**config.mk**
```make
export PLATFORM = asap7
export DESIGN_NAME = tt_clk_div_ctrl_flat
export DESIGN_NICKNAME = d
export VERILOG_FILES = /design/src/rtl/tt_clk_div_pkg.sv /design/src/rtl/tt_clk_div_ctrl_if.sv /design/src/rtl/tt_clk_div_ctrl_cnt.sv /design/src/rtl/tt_clk_div_ctrl.sv /design/src/flat_wrapper.sv
export SDC_FILE = /design/constraint.sdc
export NUM_CORES = 1
export LEC_CHECK = 0
export BUFFER_PORTS_ARGS = -buffer_cell BUFx2_ASAP7_75t_R
export CAP_MARGIN = 20
export CORE_UTILIZATION = 55
export CORNER = WC
export DETAILED_ROUTE_END_ITERATION = 8
export GPL_TIMING_DRIVEN = 0
export PLACE_DENSITY = 0.8
export SETUP_SLACK_MARGIN = 10.0
export SYNTH_ARGS = -nofsm -noshare
export SYNTH_HDL_FRONTEND = slang
export SYNTH_SLANG_ARGS = --single-unit
```
**constraint.sdc**
```tcl
# times in ps, capacitances in fF
create_clock -name i_clk_gen -period 960 [get_ports i_clk_gen]
set_input_delay 48 -clock i_clk_gen [delete_from_list [all_inputs] [get_ports i_clk_gen]]
set_output_delay 48 -clock i_clk_gen [all_outputs]
set_load 2 [all_outputs]
```
**src/rtl/tt_clk_div_pkg.sv**
```systemverilog
// Shared types and helpers for the feedback-clock divider ratio-change controller.
package tt_clk_div_pkg;

  localparam int unsigned RATIO_W   = 4;
  localparam int unsigned RATIO_MIN = 2;

  typedef logic [RATIO_W-1:0] ratio_t;

  typedef enum logic [2:0] {
    StLocked = 3'd0,
    StDrain  = 3'd1,
    StGate   = 3'd2,
    StLoad   = 3'd3,
    StSettle = 3'd4
  } clk_div_state_e;

  localparam logic [2:0] ST_LOCKED = StLocked;
  localparam logic [2:0] ST_DRAIN  = StDrain;
  localparam logic [2:0] ST_GATE   = StGate;
  localparam logic [2:0] ST_LOAD   = StLoad;
  localparam logic [2:0] ST_SETTLE = StSettle;

  function automatic int unsigned cnt_width(input int unsigned n);
    return (n < 2) ? 1 : $clog2(n);
  endfunction

  // Counters are cleared to 0 and count down, so after k events they hold -k mod 2^w.
  // This returns the value seen while the n-th event is being processed.
  function automatic int unsigned cnt_last(input int unsigned n, input int unsigned w);
    return ((32'd1 << w) - (n - 32'd1)) % (32'd1 << w);
  endfunction

  function automatic ratio_t clamp_ratio(input ratio_t r);
    return (r < ratio_t'(RATIO_MIN)) ? ratio_t'(RATIO_MIN) : r;
  endfunction

endpackage

```
**src/rtl/tt_clk_div_ctrl_if.sv**
```systemverilog
// Ratio-change request handshake between a requester and tt_clk_div_ctrl.
interface tt_clk_div_ctrl_if;
  import tt_clk_div_pkg::*;

  logic   req_valid;
  logic   req_ready;
  ratio_t req_ratio;

  modport master (
    output req_valid,
    output req_ratio,
    input  req_ready
  );

  modport slave (
    input  req_valid,
    input  req_ratio,
    output req_ready
  );

endinterface

```
**src/rtl/tt_clk_div_ctrl_cnt.sv**
```systemverilog
// Loadable down-counter with scan shift; bit 0 is the scan entry, the MSB is the scan exit.
module tt_clk_div_ctrl_cnt #(
  parameter int unsigned W = 2
) (
  input  logic         i_clk_gen,
  input  logic         i_rst_n,
  input  logic         i_scan_en,
  input  logic         i_scan_in,
  input  logic         i_load,
  input  logic [W-1:0] i_load_val,
  input  logic         i_dec,
  output logic [W-1:0] o_cnt,
  output logic         o_scan_out
);

  logic [W-1:0] cnt_q, cnt_d;

  always_comb begin
    cnt_d = cnt_q;
    if (i_scan_en) begin
      cnt_d = W'({cnt_q, i_scan_in});
    end else if (i_load) begin
      cnt_d = i_load_val;
    end else if (i_dec) begin
      cnt_d = cnt_q - W'(1);
    end
  end

  always_ff @(posedge i_clk_gen or negedge i_rst_n) begin
    if (!i_rst_n) begin
      cnt_q <= '0;
    end else begin
      cnt_q <= cnt_d;
    end
  end

  assign o_cnt      = cnt_q;
  assign o_scan_out = cnt_q[W-1];

endmodule

```
**src/rtl/tt_clk_div_ctrl.sv**
```systemverilog
// Sequences glitch-free ratio changes of the feedback-clock divider.
// Optional DRAIN timeout with sticky o_err: define CLK_DIV_CTRL_TIMEOUT_EN.
module tt_clk_div_ctrl
  import tt_clk_div_pkg::*;
#(
  parameter int unsigned DEFAULT_RATIO  = 3,
  parameter int unsigned GATE_CYCLES    = 2,
  parameter int unsigned SETTLE_TCS     = 4
`ifdef CLK_DIV_CTRL_TIMEOUT_EN
  ,
  parameter int unsigned TIMEOUT_CYCLES = 64
`endif
) (
  input  logic             i_clk_gen,
  input  logic             i_rst_n,
  tt_clk_div_ctrl_if.slave req,
  input  logic             i_div_tc,
  output logic             o_div_en,
  output ratio_t           o_div_ratio,
  output logic             o_locked,
  output logic             o_busy,
  output logic             o_err,
  input  logic             i_scan_en,
  input  logic             i_scan_in,
  output logic             o_scan_out
);

  localparam int unsigned GateW   = cnt_width(GATE_CYCLES);
  localparam int unsigned SettleW = cnt_width(SETTLE_TCS);
  localparam logic [GateW-1:0]   GateLast   = GateW'(cnt_last(GATE_CYCLES, GateW));
  localparam logic [SettleW-1:0] SettleLast = SettleW'(cnt_last(SETTLE_TCS, SettleW));

  logic [2:0] state_q, state_d;
  ratio_t     pend_q, pend_d;
  ratio_t     ratio_q, ratio_d;

  logic [GateW-1:0]   gate_cnt;
  logic [SettleW-1:0] settle_cnt;
  logic               gate_so, settle_so;

  logic in_drain, in_gate, in_settle;
  assign in_drain  = (state_q == ST_DRAIN);
  assign in_gate   = (state_q == ST_GATE);
  assign in_settle = (state_q == ST_SETTLE);

`ifdef CLK_DIV_CTRL_TIMEOUT_EN
  localparam int unsigned ToutW = cnt_width(TIMEOUT_CYCLES);
  localparam logic [ToutW-1:0] ToutLast = ToutW'(cnt_last(TIMEOUT_CYCLES, ToutW));

  logic [ToutW-1:0] tout_cnt;
  logic             tout_so;
  logic             err_q, err_d;
`endif

  always_comb begin
    state_d = state_q;
    pend_d  = pend_q;
    ratio_d = ratio_q;
`ifdef CLK_DIV_CTRL_TIMEOUT_EN
    err_d   = err_q;
`endif
    if (i_scan_en) begin
      state_d = 3'({state_q, i_scan_in});
      pend_d  = ratio_t'({pend_q, state_q[2]});
      ratio_d = ratio_t'({ratio_q, pend_q[RATIO_W-1]});
`ifdef CLK_DIV_CTRL_TIMEOUT_EN
      err_d   = tout_so;
`endif
    end else begin
      unique case (state_q)
        ST_LOCKED: begin
          if (req.req_valid) begin
            pend_d = clamp_ratio(req.req_ratio);
            if (pend_d != ratio_q) state_d = ST_DRAIN;
          end
        end
        ST_DRAIN: begin
          if (i_div_tc) begin
            state_d = ST_GATE;
`ifdef CLK_DIV_CTRL_TIMEOUT_EN
          end else if (tout_cnt == ToutLast) begin
            err_d   = 1'b1;
            state_d = ST_GATE;
`endif
          end
        end
        ST_GATE: begin
          if (gate_cnt == GateLast) state_d = ST_LOAD;
        end
        ST_LOAD: begin
          ratio_d = pend_q;
          state_d = ST_SETTLE;
        end
        ST_SETTLE: begin
          if (i_div_tc && (settle_cnt == SettleLast)) state_d = ST_LOCKED;
        end
        // Encodings 5..7 are only reachable by scan load; recover by re-settling.
        default: state_d = ST_SETTLE;
      endcase
    end
  end

  always_ff @(posedge i_clk_gen or negedge i_rst_n) begin
    if (!i_rst_n) begin
      state_q <= ST_SETTLE;
      pend_q  <= ratio_t'(DEFAULT_RATIO);
      ratio_q <= ratio_t'(DEFAULT_RATIO);
    end else begin
      state_q <= state_d;
      pend_q  <= pend_d;
      ratio_q <= ratio_d;
    end
  end

  // Each counter is held at 0 outside its own state.
  tt_clk_div_ctrl_cnt #(
    .W (GateW)
  ) u_gate_cnt (
    .i_clk_gen  (i_clk_gen),
    .i_rst_n    (i_rst_n),
    .i_scan_en  (i_scan_en),
    .i_scan_in  (ratio_q[RATIO_W-1]),
    .i_load     (!in_gate),
    .i_load_val ('0),
    .i_dec      (in_gate),
    .o_cnt      (gate_cnt),
    .o_scan_out (gate_so)
  );

  tt_clk_div_ctrl_cnt #(
    .W (SettleW)
  ) u_settle_cnt (
    .i_clk_gen  (i_clk_gen),
    .i_rst_n    (i_rst_n),
    .i_scan_en  (i_scan_en),
    .i_scan_in  (gate_so),
    .i_load     (!in_settle),
    .i_load_val ('0),
    .i_dec      (in_settle && i_div_tc),
    .o_cnt      (settle_cnt),
    .o_scan_out (settle_so)
  );

`ifdef CLK_DIV_CTRL_TIMEOUT_EN
  tt_clk_div_ctrl_cnt #(
    .W (ToutW)
  ) u_tout_cnt (
    .i_clk_gen  (i_clk_gen),
    .i_rst_n    (i_rst_n),
    .i_scan_en  (i_scan_en),
    .i_scan_in  (settle_so),
    .i_load     (!in_drain),
    .i_load_val ('0),
    .i_dec      (in_drain && !i_div_tc),
    .o_cnt      (tout_cnt),
    .o_scan_out (tout_so)
  );

  always_ff @(posedge i_clk_gen or negedge i_rst_n) begin
    if (!i_rst_n) begin
      err_q <= 1'b0;
    end else begin
      err_q <= err_d;
    end
  end

  assign o_err      = err_q;
  assign o_scan_out = err_q;
`else
  assign o_err      = 1'b0;
  assign o_scan_out = settle_so;
`endif

  assign o_div_en      = !(in_gate || (state_q == ST_LOAD));
  assign o_div_ratio   = ratio_q;
  assign o_locked      = (state_q == ST_LOCKED);
  assign o_busy        = !o_locked;
  assign req.req_ready = o_locked;

endmodule
```
**src/flat_wrapper.sv**
```systemverilog
// flat-port wrapper written by rule: the top's interface ports become plain ports
module tt_clk_div_ctrl_flat import tt_clk_div_pkg::*;
#(
  parameter int unsigned DEFAULT_RATIO  = 3,
  parameter int unsigned GATE_CYCLES    = 2,
  parameter int unsigned SETTLE_TCS     = 4

)
  (i_clk_gen, i_rst_n, i_div_tc, o_div_en, o_div_ratio, o_locked, o_busy, o_err, i_scan_en, i_scan_in, o_scan_out, req_req_valid, req_req_ratio, req_req_ready);
  tt_clk_div_ctrl_if req_i ();
  input  logic i_clk_gen;
  input  logic i_rst_n;
  input  logic i_div_tc;
  output logic o_div_en;
  output ratio_t o_div_ratio;
  output logic o_locked;
  output logic o_busy;
  output logic o_err;
  input  logic i_scan_en;
  input  logic i_scan_in;
  output logic o_scan_out;
  input wire logic [$bits(req_i.req_valid)-1:0] req_req_valid;
  input wire logic [$bits(req_i.req_ratio)-1:0] req_req_ratio;
  output wire logic [$bits(req_i.req_ready)-1:0] req_req_ready;
  assign req_i.req_valid = req_req_valid;
  assign req_i.req_ratio = req_req_ratio;
  assign req_req_ready = req_i.req_ready;
  tt_clk_div_ctrl #(.DEFAULT_RATIO(DEFAULT_RATIO), .GATE_CYCLES(GATE_CYCLES), .SETTLE_TCS(SETTLE_TCS)) u_core (.i_clk_gen(i_clk_gen), .i_rst_n(i_rst_n), .req(req_i), .i_div_tc(i_div_tc), .o_div_en(o_div_en), .o_div_ratio(o_div_ratio), .o_locked(o_locked), .o_busy(o_busy), .o_err(o_err), .i_scan_en(i_scan_en), .i_scan_in(i_scan_in), .o_scan_out(o_scan_out));
endmodule
```
**asap7_excerpts/config.mk**
```make
# From asap7/config.mk (excerpt)
# A value set with ?= is a default, which the design's own settings replace.
export DONT_USE_CELLS          = *x1p*_ASAP7* *xp*_ASAP7*
export DONT_USE_CELLS          += SDF* ICG*
export IO_PLACER_H             ?= M4
export IO_PLACER_V             ?= M5
export MIN_ROUTING_LAYER       ?= M2
export MIN_CLK_ROUTING_LAYER   ?= M4
export MAX_ROUTING_LAYER       ?= M7
```
**asap7_excerpts/tech.lef**
```lef
# From asap7/lef/asap7_tech_1x_201209.lef (excerpt)
LAYER M2
  TYPE ROUTING ;
  DIRECTION HORIZONTAL ;
  WIDTH 0.018 ;
  PITCH 0.045 0.036 ;
END M2
LAYER M3
  TYPE ROUTING ;
  DIRECTION VERTICAL ;
  PITCH 0.036 ;
  WIDTH 0.018 ;
END M3
LAYER M4
  TYPE ROUTING ;
  DIRECTION HORIZONTAL ;
  PITCH 0.048 ;
  WIDTH 0.024 ;
END M4
LAYER M5
  TYPE ROUTING ;
  DIRECTION VERTICAL ;
  PITCH 0.048 ;
  WIDTH 0.024 ;
END M5
LAYER M6
  TYPE ROUTING ;
  DIRECTION HORIZONTAL ;
  PITCH 0.064 ;
  WIDTH 0.032 ;
END M6
LAYER M7
  TYPE ROUTING ;
  DIRECTION VERTICAL ;
  PITCH 0.064 ;
  WIDTH 0.032 ;
  TYPE ROUTING ;
  DIRECTION VERTICAL ;
END M7
# From asap7/lef/asap7sc7p5t_28_R_1x_220121a.lef (excerpt)
SITE asap7sc7p5t
  CLASS CORE ;
  SIZE 0.054 BY 0.270 ;
END asap7sc7p5t
```
**asap7_excerpts/setRC.tcl**
```tcl
# From asap7/setRC.tcl (excerpt)
# Resistance in kohm and capacitance in fF, per um of wire. Final timing uses extracted values instead.
set_layer_rc -layer M2 -resistance 4.62311E-02 -capacitance 1.84542E-01
set_layer_rc -layer M3 -resistance 3.63251E-02 -capacitance 1.53955E-01
set_layer_rc -layer M4 -resistance 2.03083E-02 -capacitance 1.89434E-01
set_layer_rc -layer M5 -resistance 1.93005E-02 -capacitance 1.71593E-01
set_layer_rc -layer M6 -resistance 1.18619E-02 -capacitance 1.76146E-01
set_layer_rc -layer M7 -resistance 1.25311E-02 -capacitance 1.47030E-01
set_wire_rc -signal -resistance 3.23151E-02 -capacitance 1.73323E-01
set_wire_rc -clock -resistance 5.13971E-02 -capacitance 1.44549E-01
```
**asap7_excerpts/cells.lib**
```liberty
/* Excerpt of the cell library that the flow read, with its values unchanged. It holds, for a
   selection of cell families, the type with the most total area after synthesis (run 1). It also
   covers part of the worst setup path after synthesis (run 1). Delay tables are given for some arcs
   of that path, cut to the rows and columns near its slews and loads. Where several tables fit an
   arc's edges, the slowest sets its delay; tables that set no delay on this path are left out. All
   files have the units and conditions of the first. Everything else is left out. */
/* asap7/lib/NLDM/asap7sc7p5t_AO_RVT_SS_nldm_211120.lib.gz */
library (asap7sc7p5t_AO_RVT_SS_nldm_211120) {
  delay_model : table_lookup;
  capacitive_load_unit (1,ff);
  leakage_power_unit : "1pW";
  time_unit : "1ps";
  voltage_unit : "1V";
  input_threshold_pct_fall : 50;
  input_threshold_pct_rise : 50;
  nom_temperature : 100;
  nom_voltage : 0.63;
  output_threshold_pct_fall : 50;
  output_threshold_pct_rise : 50;
  slew_lower_threshold_pct_fall : 10;
  slew_lower_threshold_pct_rise : 10;
  slew_upper_threshold_pct_fall : 90;
  slew_upper_threshold_pct_rise : 90;
  operating_conditions (PVT_0P63V_100C) {
    process : 1;
    temperature : 100;
    voltage : 0.63;
  }
  lu_table_template (delay_template_7x7_x1) {
    variable_1 : input_net_transition;
    variable_2 : total_output_net_capacitance;
  }
  cell (AO21x1_ASAP7_75t_R) {
    area : 0.08748;
    leakage_power () {
      value : 1595.57;
    }
    pin (Y) {
      direction : output;
      function : "(A1 * A2) + (B)";
      max_capacitance : 46.08;
    }
    pin (A1) {
      direction : input;
      capacitance : 0.514506;
    }
    pin (A2) {
      direction : input;
      capacitance : 0.528252;
    }
    pin (B) {
      direction : input;
      capacitance : 0.529141;
    }
  }
  cell (AO22x2_ASAP7_75t_R) {
    area : 0.1458;
    pin (Y) {
      direction : output;
      function : "(A1 * A2) + (B1 * B2)";
      max_capacitance : 92.16;
      timing () {
        related_pin : "B2";
        timing_sense : positive_unate;
        timing_type : combinational;
        when : "(!A1 * A2 * B1)";
        cell_fall (delay_template_7x7_x1) {
          index_1 ("10, 20");
          index_2 ("1.44, 2.88");
          values ( \
            "39.719, 45.0536", \
            "42.321, 47.6936" \
          );
        }
      }
    }
    pin (A1) {
      direction : input;
      capacitance : 0.470834;
    }
    pin (A2) {
      direction : input;
      capacitance : 0.516788;
    }
    pin (B1) {
      direction : input;
      capacitance : 0.504317;
    }
    pin (B2) {
      direction : input;
      capacitance : 0.543511;
    }
  }
}
/* asap7/lib/NLDM/asap7sc7p5t_INVBUF_RVT_SS_nldm_220122.lib.gz */
library (asap7sc7p5t_INVBUF_RVT_SS_nldm_211120) {
  cell (BUFx2_ASAP7_75t_R) {
    area : 0.0729;
    leakage_power () {
      value : 1885.9;
    }
    pin (Y) {
      direction : output;
      function : "A";
      max_capacitance : 92.16;
    }
    pin (A) {
      direction : input;
      capacitance : 0.5065;
    }
  }
}
/* asap7/lib/NLDM/asap7sc7p5t_OA_RVT_SS_nldm_211120.lib.gz */
library (asap7sc7p5t_OA_RVT_SS_nldm_211120) {
  lu_table_template (delay_template_7x7_x1) {
    variable_1 : input_net_transition;
    variable_2 : total_output_net_capacitance;
  }
  cell (OA211x2_ASAP7_75t_R) {
    area : 0.11664;
    pin (Y) {
      direction : output;
      function : "(A1 * B * C) + (A2 * B * C)";
      max_capacitance : 92.16;
      timing () {
        related_pin : "A1";
        timing_sense : positive_unate;
        timing_type : combinational;
        cell_fall (delay_template_7x7_x1) {
          index_1 ("10, 20");
          index_2 ("1.44, 2.88, 5.76");
          values ( \
            "49.9649, 56.0692, 65.7736", \
            "52.2261, 58.3237, 67.9616" \
          );
        }
      }
    }
    pin (A1) {
      direction : input;
      capacitance : 0.452518;
    }
    pin (A2) {
      direction : input;
      capacitance : 0.481403;
    }
    pin (B) {
      direction : input;
      capacitance : 0.364942;
    }
    pin (C) {
      direction : input;
      capacitance : 0.375156;
    }
  }
}
/* asap7/lib/NLDM/asap7sc7p5t_SEQ_RVT_SS_nldm_220123.lib */
library (asap7sc7p5t_SEQ_RVT_SS_nldm_220123) {
  lu_table_template (delay_template_7x7) {
    variable_1 : input_net_transition;
    variable_2 : total_output_net_capacitance;
  }
  cell (DFFASRHQNx1_ASAP7_75t_R) {
    area : 0.37908;
    leakage_power () {
      value : 4004.39;
    }
    pin (QN) {
      direction : output;
      function : "IQN";
      max_capacitance : 46.08;
      timing () {
        related_pin : "CLK";
        timing_sense : non_unate;
        timing_type : rising_edge;
        cell_fall (delay_template_7x7) {
          index_1 ("5, 10, 20");
          index_2 ("2.88, 5.76");
          values ( \
            "103.894, 124.444", \
            "105.75, 126.286", \
            "109.433, 129.978" \
          );
        }
      }
    }
    pin (CLK) {
      direction : input;
      capacitance : 0.433982;
    }
    pin (D) {
      direction : input;
      capacitance : 0.527811;
    }
    pin (RESETN) {
      direction : input;
      capacitance : 0.704025;
    }
    pin (SETN) {
      direction : input;
      capacitance : 1.02641;
    }
    ff (IQN,IQNN) {
      clear : "!SETN";
      clocked_on : "CLK";
      next_state : "!D";
      preset : "!RESETN";
    }
  }
}
/* asap7/lib/NLDM/asap7sc7p5t_SIMPLE_RVT_SS_nldm_211120.lib.gz */
library (asap7sc7p5t_SIMPLE_RVT_SS_nldm_211120) {
  lu_table_template (delay_template_7x7_x1) {
    variable_1 : input_net_transition;
    variable_2 : total_output_net_capacitance;
  }
  cell (AND3x1_ASAP7_75t_R) {
    area : 0.08748;
    pin (Y) {
      direction : output;
      function : "(A * B * C)";
      max_capacitance : 46.08;
      timing () {
        related_pin : "B";
        timing_sense : positive_unate;
        timing_type : combinational;
        cell_fall (delay_template_7x7_x1) {
          index_1 ("20, 40");
          index_2 ("0.72, 1.44, 2.88");
          values ( \
            "26.694, 30.712, 38.0448", \
            "32.9208, 37.0478, 44.3985" \
          );
        }
      }
    }
    pin (A) {
      direction : input;
      capacitance : 0.548668;
    }
    pin (B) {
      direction : input;
      capacitance : 0.511133;
    }
    pin (C) {
      direction : input;
      capacitance : 0.510343;
    }
  }
  cell (NAND2x1_ASAP7_75t_R) {
    area : 0.08748;
    leakage_power () {
      value : 1019.9;
    }
    pin (Y) {
      direction : output;
      function : "(!A) + (!B)";
      max_capacitance : 46.08;
    }
    pin (A) {
      direction : input;
      capacitance : 0.924899;
    }
    pin (B) {
      direction : input;
      capacitance : 0.924444;
    }
  }
  cell (OR5x1_ASAP7_75t_R) {
    area : 0.11664;
    pin (Y) {
      direction : output;
      function : "(A) + (B) + (C) + (D) + (E)";
      max_capacitance : 46.08;
      timing () {
        related_pin : "E";
        timing_sense : positive_unate;
        timing_type : combinational;
        cell_fall (delay_template_7x7_x1) {
          index_1 ("20, 40");
          index_2 ("0.72, 1.44");
          values ( \
            "73.7134, 80.7947", \
            "76.7967, 83.8743" \
          );
        }
      }
    }
    pin (A) {
      direction : input;
      capacitance : 0.483058;
    }
    pin (B) {
      direction : input;
      capacitance : 0.434739;
    }
    pin (C) {
      direction : input;
      capacitance : 0.433194;
    }
    pin (D) {
      direction : input;
      capacitance : 0.434474;
    }
    pin (E) {
      direction : input;
      capacitance : 0.47167;
    }
  }
}
```
After elaboration in Yosys (flattened, before gate mapping)
Cells that the tools add are included.
{"block": "word_totals", "regBits": 14, "input_bits": 10}
{"block": "op_classes", "magnitude_cmp": 1, "n_reduce_logical": 11, "n_addsub": 2, "n_mux": 18, "eq_ne": 12}
{"cell": "4-bit two-way mux", "n": 6}
{"cell": "3-bit two-way mux", "n": 6}
{"cell": "3-bit != test, second input constant", "n": 6}
{"cell": "3-bit case mux with 4 select lines", "n": 1}
{"cell": "3-bit by 2-bit equality test with 1-bit output, second input constant", "n": 2}
{"cell": "2-bit two-way mux", "n": 3}
{"cell": "2-bit nonzero test", "n": 3}
{"cell": "5-bit AND reduction", "n": 1}
{"cell": "4-bit by 2-bit < comparator with 1-bit output, second input constant", "n": 1}
{"cell": "4-bit != test", "n": 1}
{"cell": "3-bit by 1-bit equality test with 1-bit output, second input constant", "n": 1}
{"cell": "3-bit equality test, second input constant", "n": 1}
{"cell": "3-bit logical NOT", "n": 1}
{"cell": "2-bit by 1-bit equality test with 1-bit output, second input constant", "n": 1}
{"cell": "1-bit logical AND", "n": 2}
{"cell": "1-bit logical NOT", "n": 2}
{"cell": "1-bit two-way mux", "n": 2}
{"cell": "2-bit AND reduction", "n": 1}
{"cell": "2-bit by 1-bit subtractor with 2-bit output, second input constant", "n": 1}
{"cell": "1-bit logical OR", "n": 1}
{"cell": "1-bit subtractor, second input constant", "n": 1}

Depth between registers and ports, before layout
Gate-level depths: netlist (run 1).
{"block": "logic_depth", "word_depth": 7, "mapped_depth": 7}

Modules after synthesis
A second synthesis (run 1) with hierarchy kept.
{"block": "unflattened", "cells_unflattened": 130, "hier_area_um2": 16.082}
{"module": "tt_clk_div_ctrl", "cells_each": 103, "area_per_inst_um2": 12.728, "n_inst": 1}
{"module": "tt_clk_div_ctrl_cnt (u_core.u_settle_cnt)", "cells_each": 17, "area_per_inst_um2": 2.114, "n_inst": 1}
{"module": "tt_clk_div_ctrl_cnt (u_core.u_gate_cnt)", "cells_each": 10, "area_per_inst_um2": 1.239, "n_inst": 1}

Worst setup path after synthesis (run 1)
Ideal clock, no wire load.
{"block": "synth_path", "path_type": "register -> register", "start": "register u_core.ratio_q[1], in the netlist u_core.o_div_ratio[1]", "end": "register u_core.state_q[0]", "synth_period_minus_slack_ps": 390.2, "setup_time_ps": 12.0, "setup_slack_ps": 569.8, "arrival_time_ps": 378.2, "stages_incl_launch_ff": 7, "path_cell_list": "DFFASRHQNx1 > XNOR2x1 > OR5x1 > AND3x1 > OA211x2 > AO22x1 > AO22x2"}
{"block": "synth_via", "elab_chain_len": 3}
{"item": "start: declaration", "line": "tt_clk_div_ctrl.sv:35", "source": "ratio_t ratio_q, ratio_d;"}
{"item": "start signal: assignment", "line": "tt_clk_div_ctrl.sv:107", "source": "ratio_q <= ratio_t'(DEFAULT_RATIO);"}
{"item": "start signal: assignment", "line": "tt_clk_div_ctrl.sv:111", "source": "ratio_q <= ratio_d;"}
{"item": "4-bit != test", "line": "tt_clk_div_ctrl.sv:74", "source": "if (pend_d != ratio_q) state_d = ST_DRAIN;"}
{"item": "3-bit != test (no line)"}
{"item": "5-bit AND reduction (no line)"}
{"item": "end signal: assignment", "line": "tt_clk_div_ctrl.sv:109", "source": "state_q <= state_d;"}
{"item": "end: declaration", "line": "tt_clk_div_ctrl.sv:33", "source": "logic [2:0] state_q, state_d;"}
Every way passes these cells.
A chain may end at the register's enable or synchronous reset.

Final worst setup path (run 1)
Ends and elaborated chain as after synthesis.

Use of the excerpt's cells after synthesis (run 1)
{"cell": "DFFASRHQNx1", "n": 14, "total_area_um2": 5.307}
{"cell": "NAND2x1", "n": 13, "total_area_um2": 1.137}
{"cell": "BUFx2", "n": 10, "total_area_um2": 0.729}
{"cell": "AO21x1", "n": 8, "total_area_um2": 0.700}
{"cell": "OA211x2", "n": 5, "total_area_um2": 0.583}
{"cell": "AND3x1", "n": 5, "total_area_um2": 0.437}
{"cell": "AO22x2", "n": 1, "total_area_um2": 0.146}
{"cell": "OR5x1", "n": 1, "total_area_um2": 0.117}
{"cell": "types not in the excerpt (19)", "n": 58, "total_area_um2": 5.365}
{"cell": "total", "n": 115, "total_area_um2": 14.522}

Worst setup path after synthesis (run 1), arc by arc
Ideal clock, no wire load.
{"block": "synth_path_start", "path_type": "register -> register", "launch_clock_arrival_ps": 0.0}
{"cell": "DFFASRHQNx1", "pins": "CLK to QN", "edge_in_out": "rise to fall", "input_transition_ps": 0.0, "load_cap_fF": 3.41, "arc_delay_ps": 105.9}
{"cell": "XNOR2x1", "pins": "A to Y", "edge_in_out": "fall to fall", "input_transition_ps": 65.1, "load_cap_fF": 0.98, "arc_delay_ps": 44.1}
{"cell": "OR5x1", "pins": "E to Y", "edge_in_out": "fall to fall", "input_transition_ps": 25.3, "load_cap_fF": 0.50, "arc_delay_ps": 72.4}
{"cell": "AND3x1", "pins": "B to Y", "edge_in_out": "fall to fall", "input_transition_ps": 24.1, "load_cap_fF": 0.45, "arc_delay_ps": 26.5}
{"cell": "OA211x2", "pins": "A1 to Y", "edge_in_out": "fall to fall", "input_transition_ps": 10.2, "load_cap_fF": 1.41, "arc_delay_ps": 49.9}
{"cell": "AO22x1", "pins": "B1 to Y", "edge_in_out": "fall to fall", "input_transition_ps": 24.3, "load_cap_fF": 0.54, "arc_delay_ps": 41.6}
{"cell": "AO22x2", "pins": "B2 to Y", "edge_in_out": "fall to fall", "input_transition_ps": 16.1, "load_cap_fF": 0.52, "arc_delay_ps": 37.9}
{"block": "synth_path_end", "arrival_time_ps": 378.2, "required_ps": 948.0, "setup_slack_ps": 569.8}

==> metrics.md, run 1 <==
| Metric | Value |
|---|---|
| Yosys reg bits | `14` |
| Synth area leader | `DFFASRHQNx1` |
| Worst-margin pin slew | `102 ps` |
| Slew HR | `68.0%` |
| Type of origin of the critical path | `flip-flop` |
| Largest net degree at the start of global routing | `15` |
| Clk sinks | `14` |
| Crit share post-route | `43.1%` |
| GRT overflow | `0` |
| Fraction of layout cells with a size suffix above 1 | `36.0%` |
| TritonRoute pass-1 iters | `2` |
| Vias in the first global route | `1,052` |
| Top FF cell, synth | `DFFASRHQNx1` |
| Final nets | `162` |
| P_leak | `0.154 µW` |
| Clock buffer depth | `2` |
| Area Growth Syn to Fin | `22.2%` |
| Unique cell type count in the Yosys netlist | `27` |
| Fin crit period | `414 ps` |
| Routed WL | `270 µm` |
| Worst hold path class | `primary input to async pin` |
| Simple-Gate Fraction of Synth Area | `23.2%` |
| CP Max Fanout | `4` |
| Worst-path cell with the longest stage delay | `DFFASRHQNx1` |
| Cells after Synth | `115` |
| Final Cell Area | `17.7 µm²` |
| Xor and xnor area share after synthesis | `4.62%` |
| Placeable Area | `24.7 µm²` |
| PostCTS Resize Cnt | `0` |
| Crit path DAT | `469 ps` |
| Avg Inst Size Synth | `0.126 µm²` |
| CTS buffer count | `3` |
| Row count | `18` |
| Die W | `7.14 µm` |
| DRT iter0 DRCs | `28` |
| Worst path required time | `1015 ps` |
| # Post-CTS Setup Buffers | `0` |
| Placed cell area | `17.5 µm²` |
| RSZ-0062 raised after global routing | `no` |
| CTS clk-pin slew, worst paths | `37 ps` |
| Dominant cells by area after synthesis | `DFFASRHQNx1 37%, NAND2x1 7.8%, BUFx2 5.0%` |
| Overall Global Routing Usage | `7.14%` |
| Slew Viols, Final | `0` |
| TritonCTS clock tree | `built` |
| Syn Std Cell Area | `14.5 µm²` |
| Wire per inst | `1.45 µm` |
| Root buffer cell | `BUFx2` |
| Routability cong. | `0.484` |
| Async SR Flop Fraction | `100%` |
| Largest family of logic cells by synthesized area | `compound AO/OA/AOI/OAI gates` |
| Top-area cell type share of the netlist area | `36.5%` |
| Synth warn | `1` |
| CP endpoint kind | `flip-flop` |
| Critical path's top delay family | `compound AO/OA/AOI/OAI gates` |
| Clock Latency Late Sink | `62 ps` |
| Io pins | `20` |
| First-pass GRT wire length | `456 µm` |
| Crit-path cells | `XNOR2x1 -> OR5x1 -> AND3x1 -> OA211x2 -> AO22x1 -> AO22x2` |
| Sum Neg Setup Slack | `0 ps` |
| ANT cells | `0` |
| Peak Freq | `2420 MHz` |
| Maximum vdd drop | `0.00218 V` |
| Via count | `1,142` |
| Crit path buf inv count | `0` |
| Final core utilization | `71.9%` |
| Clock skew | `5.40 ps` |
| Dpl hpwl | `221 µm` |
| H-Tree Depth | `1` |
| Total Die Area | `51.0 µm²` |
| Die Height | `7.14 µm` |
| Max incr delay on CP | `124 ps` |
| Initial core utilization | `58.9%` |
| Status | `completed` |
| Power Density | `3930 nW/µm²` |
| Adder-cell share of the synthesized area | `0%` |
| Drt via density | `6.14` |
| Share of the yosys chip area belonging to registers | `36.5%` |
| Compound-Gate Fraction of Synth Area | `25.5%` |
| Worst setup path class | `flip-flop to flip-flop` |
| DRC viols | `0` |
| Fin. Hold Viols | `0` |
| Post-route antenna net violation count | `0` |
| Tot Pwr | `69.7 µW` |
| Final setup violation count | `0` |
| Max_cap viols | `0` |
| Port Buffers | `18` |
==> final cells by class <==
| type | instances | area (µm²) |
|---|---|---|
| sequential | 14 | 5.31 |
| timing repair buffer | 19 | 1.39 |
| fill | 134 | 6.93 |
| tie | 15 | 0.656 |
| tap | 36 | 1.05 |
| clock buffer | 3 | 0.219 |
| buffer | 10 | 0.729 |
| inverter | 15 | 0.656 |
| multi-input combinational | 74 | 7.74 |
==> registers in the layout, summed over array words and instances (netlist names) <==
| signal | count |
|---|---|
| u_core.pend_q | 4 |
| u_core.o_div_ratio | 4 |
| u_core.u_settle_cnt.o_cnt | 2 |
| u_core.u_gate_cnt.o_cnt | 1 |
| u_core.state_q | 3 |
==> placed cells by master, fill, tap and decap left out <==
master        n
XNOR2x1       2
AO21x1        8
AO22x2        1
OR5x1         1
INVx1        15
OR4x1         4
NOR2x1        3
OR3x1         2
XOR2x2        1
OAI21x1       6
OA21x2        6
OA211x2       5
TIEHIx1      14
NAND2x1      13
AO221x1       1
AND4x1        1
AND5x1        1
XNOR2x2       1
TIELOx1       1
DFFASRHQNx1  14
AO22x1        1
AND3x1        5
OR2x2         1
AND2x2        6
AOI21x1       4
BUFx2        32
OA31x2        1
==> per-stage QoR <==
| stage | worst slack (ps) | hold slack, ps | cells |
|---|---|---|---|
| floorplan | 570 | 5.16 | 128 |
| global placement | 557 | 65.8 | 182 |
| detailed placement | 556 | 66.1 | 182 |
| CTS | 550 | 11.6 | 186 |
| global route | 538 | 9.06 | 186 |
| finish | 546 | 10.6 | 186 |
==> per-layer routing <==
metal	track usage, %	vias to the layer above	wire [µm]
M7	0	-	0
M3	14.4	79	134
M5	3.38	0	14
M4	1.99	17	27
M2	15.3	609	93
M1	-	437	-
M6	0	0	0
==> report_power, final <==
part / internal [µW] / switching [µW]
Clock: 2.51 / 3.90
Sequential: 18.8 / 4.52
Combinational: 19.8 / 20.1
Total: 41.1 / 28.5
==> synth_stat cells, drive strengths merged (2+ instances only) <==
| cell type | number |
|---|---|
| DFFASRHQN | 14 |
| AOI21 | 4 |
| OR4 | 4 |
| OR3 | 2 |
| NAND2 | 13 |
| AO21 | 8 |
| OA211 | 5 |
| AO22 | 2 |
| INV | 15 |
| AND2 | 6 |
| NOR2 | 3 |
| XNOR2 | 3 |
| AND3 | 5 |
| OA21 | 6 |
| OAI21 | 6 |
| BUF | 10 |
==> cell families after synthesis <==
logic type      Yosys count
simple gates             37
xor+xnor                  4
flops                    14
compound gates           33
other cells               2
buf+inv                  25
==> final timing paths <==
kind | start | endpoint | slack (ps) | cells past startpoint
max | u_core.o_div_ratio[1]$_DFFE_PN1P_ | u_core.state_q[0]$_DFFE_PN0P_ | 546 | 6
min | i_rst_n | u_core.o_div_ratio[3]$_DFFE_PN0P_ | 11 | 2
max reg2reg | u_core.o_div_ratio[1]$_DFFE_PN1P_ | u_core.state_q[0]$_DFFE_PN0P_ | 546 | 6
min reg2reg | u_core.pend_q[1]$_DFFE_PN1P_ | u_core.pend_q[1]$_DFFE_PN1P_ | 88 | 1
max in group asynchronous | i_rst_n | u_core.pend_q[0]$_DFFE_PN1P_ | 884 | 2
min in group i_clk_gen | i_scan_in | u_core.state_q[0]$_DFFE_PN0P_ | 14 | 2
==> what timing repair did <==
action / in CTS / in global routing
endpoints found under the setup margin: 0 / 0
hold buffers: 1 / 0
endpoints found under the hold margin: 9 / 0
Note: power is estimated with default switching activity, not from simulation.
==> inputs of run 2 (changes only) <==
--- a/config.mk
+++ b/config.mk
@@ -5,13 +5,14 @@
 export SDC_FILE = /design/constraint.sdc
 export NUM_CORES = 1
 export LEC_CHECK = 0
+export ABC_AREA = 1
 export BUFFER_PORTS_ARGS = -buffer_cell BUFx2_ASAP7_75t_R
 export CAP_MARGIN = 20
-export CORE_UTILIZATION = 55
+export CORE_UTILIZATION = 50
 export CORNER = WC
 export DETAILED_ROUTE_END_ITERATION = 8
 export GPL_TIMING_DRIVEN = 0
-export PLACE_DENSITY = 0.8
+export PLACE_DENSITY = 0.76
 export SETUP_SLACK_MARGIN = 10.0
 export SYNTH_ARGS = -nofsm -noshare
 export SYNTH_HDL_FRONTEND = slang
==> constraint.sdc (replaced) <==
# times in ps, capacitances in fF
create_clock -name i_clk_gen -period 379 [get_ports i_clk_gen]
set_input_delay 18.95 -clock i_clk_gen [delete_from_list [all_inputs] [get_ports i_clk_gen]]
set_output_delay 18.95 -clock i_clk_gen [all_outputs]
set_load 2 [all_outputs]
==> metrics.md, run 2 <==
| Metric | Value |
|---|---|
| Status | `completed (unchanged)` |
| Placed cell area | `18.1 µm² (was 17.5 µm²)` |
| Slew Viols, Final | `0 (unchanged)` |
| FF-to-FF setup slack | `18 ps (was 546 ps)` |
| Clk pwr share | `11.1% (was 9.2%)` |
| Post-route antenna net violation count | `0 (unchanged)` |
| Crit share post-route | `95.3% (was 43.1%)` |
| Slew HR | `67.2% (was 68.0%)` |
| Share of the yosys chip area belonging to registers | `35.3% (was 36.5%)` |
| Adder-cell share of the synthesized area | `0% (unchanged)` |
| Clock buffer depth | `2 (unchanged)` |
| Initial core utilization | `51.1% (was 58.9%)` |
| DRC viols | `0 (unchanged)` |
| P_int | `127 µW (was 41.1 µW)` |
| Top-area cell type share of the netlist area | `35.3% (was 36.5%)` |
| First-pass GRT wire length | `457 µm (was 456 µm)` |
| CP Max Fanout | `6 (was 4)` |
| Max_cap viols | `0 (unchanged)` |
| CTS clk-pin slew, worst paths | `39 ps (was 37 ps)` |
| Clock skew | `5.60 ps (was 5.40 ps)` |
| Peak Freq | `2770 MHz (was 2420 MHz)` |
| Final nets | `174 (was 162)` |
| H-Tree Depth | `1 (unchanged)` |
| P_sw | `84.5 µW (was 28.5 µW)` |
| Worst-margin pin slew | `105 ps (was 102 ps)` |
| Area occupied by multi-input gates | `8.22 µm² (was 7.74 µm²)` |
| Sequential share of power | `30.2% (was 33.4%)` |
| # fillers | `174 (was 134)` |
| Yosys reg bits | `14 (unchanged)` |
| FF-to-FF Start | `u_core.state_q[1]$_DFFE_PN0P_ (was u_core.o_div_ratio[1]$_DFFE_PN1P_)` |
| CP endpoint kind | `flip-flop (unchanged)` |
| Most common cell in the netlist | `NOR2x1 (was INVx1)` |
| TritonCTS clock tree | `built (unchanged)` |
| Overall Global Routing Usage | `6.18% (was 7.14%)` |
| Most common cell after layout, fill and taps aside | `BUFx2 (unchanged)` |
| Routed WL | `266 µm (was 270 µm)` |
| Die W | `7.49 µm (was 7.14 µm)` |
| Total Die Area | `56.0 µm² (was 51.0 µm²)` |
| Avg Inst Size Synth | `0.126 µm² (about the same)` |
| DRT iter0 DRCs | `5 (was 28)` |
| Port Buffers | `18 (unchanged)` |
| Top FF cell, synth | `DFFASRHQNx1 (unchanged)` |
| Worst hold path class | `primary input to async pin (unchanged)` |
| Sum Neg Setup Slack | `0 ps (unchanged)` |
| Type of origin of the critical path | `flip-flop (unchanged)` |
| Via count | `1,120 (was 1,142)` |
| Drt via density | `5.52 (was 6.14)` |
| Compound-Gate Fraction of Synth Area | `26.4% (was 25.5%)` |
| Placeable Area | `29.5 µm² (was 24.7 µm²)` |
| Maximum vdd drop | `0.00657 V (was 0.00218 V)` |
| CTS buffer count | `3 (unchanged)` |
| Final setup violation count | `0 (unchanged)` |
| Simple-Gate Fraction of Synth Area | `24.6% (was 23.2%)` |
| Worst setup path class | `flip-flop to flip-flop (unchanged)` |
| Clock Latency Late Sink | `62 ps (about the same)` |
| Row count | `20 (was 18)` |
| Power Density | `11,000 nW/µm² (was 3930 nW/µm²)` |
| TritonRoute pass-1 iters | `2 (unchanged)` |
| Dominant cells by area after synthesis | `DFFASRHQNx1 35%, NOR2x1 9.3%, AO21x1 6.4% (was DFFASRHQNx1 37%, NAND2x1 7.8%, BUFx2 5.0%)` |
| Io pins | `20 (unchanged)` |
| Syn Std Cell Area | `15.0 µm² (was 14.5 µm²)` |
| Xor and xnor area share after synthesis | `3.29% (was 4.62%)` |
| Die Height | `7.49 µm (was 7.14 µm)` |
| RSZ-0062 raised after global routing | `no (unchanged)` |
| Reg2reg path depth | `6 (unchanged)` |
| Largest family of logic cells by synthesized area | `compound AO/OA/AOI/OAI gates (unchanged)` |
| Comb power frac | `58.6% (was 57.4%)` |
| Worst flop-to-flop path endpoint | `u_core.state_q[0]$_DFFE_PN0P_ (unchanged)` |
| Post-synth top cells | `16 x NOR2x1, 14 x DFFASRHQNx1, 11 x AO21x1 (was 15 x INVx1, 14 x DFFASRHQNx1, 13 x NAND2x1)` |
| ANT cells | `0 (unchanged)` |
| Most frequent cells in the layout | `31 x BUFx2, 15 x NOR2x1, 14 x DFFASRHQNx1, 14 x TIEHIx1, 11 x AO21x1 (was 32 x BUFx2, 15 x INVx1, 14 x DFFASRHQNx1, 14 x TIEHIx1, 13 x NAND2x1)` |
| Wire per inst | `1.31 µm (was 1.45 µm)` |
| Switch share | `40.0% (was 40.9%)` |
| Cells after Synth | `119 (was 115)` |
| Async SR Flop Fraction | `100% (unchanged)` |
| Crit path DAT | `399 ps (was 469 ps)` |
| Vias in the first global route | `1,096 (was 1,052)` |
| Root buffer cell | `BUFx2 (unchanged)` |
| P_leak | `0.182 µW (was 0.154 µW)` |
| Routability cong. | `0.498 (was 0.484)` |
| Unique cell type count in the Yosys netlist | `31 (was 27)` |
| Final Cell Area | `19.3 µm² (was 17.7 µm²)` |
| Register Area | `5.31 µm² (unchanged)` |
| Fin. Hold Viols | `0 (unchanged)` |
| Synth warn | `1 (unchanged)` |
| Worst setup startpoint | `u_core.state_q[1]$_DFFE_PN0P_ (was u_core.o_div_ratio[1]$_DFFE_PN1P_)` |
| Area Growth Syn to Fin | `28.3% (was 22.2%)` |
| Worst path required time | `417 ps (was 1015 ps)` |
| Synth area leader | `DFFASRHQNx1 (unchanged)` |
| GRT overflow | `0 (unchanged)` |
| Fin crit period | `361 ps (was 414 ps)` |
| Clk sinks | `14 (unchanged)` |
| Largest net degree at the start of global routing | `15 (unchanged)` |
| Dpl hpwl | `209 µm (was 221 µm)` |
| Fraction of layout cells with a size suffix above 1 | `42.3% (was 36.0%)` |
==> run 2: changes by cell type in the layout (fill, tap and decap cells not counted), moves of 3 or more <==
cell | before | now
AO21x1 | 8 | 11
OA21x2 | 6 | 9
OA211x2 | 5 | 0
INVx2 | 0 | 6
INVx1 | 15 | 10
NOR2x1 | 3 | 15
NAND2x1 | 13 | 8
OR4x1 | 4 | 1
AND2x2 | 6 | 2
AO21x2 | 0 | 3
AND3x1 | 5 | 1
==> run 2: final cells by class <==
cell class,count,area share [%]
Tap cell,40,6.04
Tie cell,15,3.40
Clock buffer,4,2.04
Inverter,18,4.91
Buffer,6,2.79
Timing Repair Buffer,27,10.7
Sequential cell,14,27.5
Multi-Input combinational cell,79,42.6
==> run 2: metal layers <==
layer / vias to the layer above / routed length, µm / GRT usage, %
M7: - / 0 / 0
M6: 0 / 0 / 0
M5: 0 / 12 / 2.30
M4: 17 / 14 / 2.32
M3: 52 / 137 / 12.7
M2: 600 / 102 / 12.9
M1: 451 / - / -
==> run 2: metrics by stage <==
step	worst slack (ps)	hold WS (ps)	instances	total power, µW	utilization (%)
final	17.9	6.54	203	212	65.5
after global routing	9.52	6.84	203	220	65.5
after CTS	20.5	6.38	201	210	64.9
after detailed placement	16.2	38.4	190	180	61.4
after global placement	18.2	37.3	190	179	61.4
after floorplan	30.0	-23.9	132	158	-
==> run 2: power by group through the flow <==
| stage | logic [µW] | registers [µW] | clock network (µW) |
|---|---|---|---|
| 2_1_floorplan | 91.8 | 65.8 | 0 |
| 4_1_cts | 122 | 64.0 | 24.1 |
| 6_report | 124 | 64.0 | 23.6 |
| 3_5_place_dp | 112 | 67.9 | 0 |
| 5_1_grt | 130 | 65.1 | 25.1 |
| 3_3_place_gp | 111 | 67.7 | 0 |
==> run 2: how the worst max path moves through the flow <==
stage                                                     to  slack, ps
floorplan           u_core.u_settle_cnt.o_cnt[0]$_DFFE_PN0P_         30
global placement               u_core.state_q[1]$_DFFE_PN0P_         18
detailed placement  u_core.u_settle_cnt.o_cnt[0]$_DFFE_PN0P_         16
CTS                                            req_req_ready         20
global route                                   req_req_ready         10
finish                         u_core.state_q[0]$_DFFE_PN0P_         18
==> run 2: cells by family after synthesis <==
| group | count (synthesis) |
|---|---|
| flops | 14 |
| xor+xnor | 3 |
| simple gates | 39 |
| buf+inv | 24 |
| compound gates | 37 |
| other cells | 2 |
==> run 2: timing repair <==
action	4_1_cts	5_1_grt
hold buffers	4	0
hold endpoints to repair	15	0
setup endpoints to repair	2	1
gates resized for setup	0	1
setup buffers	3	2
pin swaps	0	1
==> run 2: worst max-delay path, cell delays in order, from the launching register on <==
cell and delay (ps):
DFFASRHQNx1 125, BUFx2 48, AND3x2 37, NAND2x2 24, AND4x2 58, AOI21x1 24
OAI21x1 21
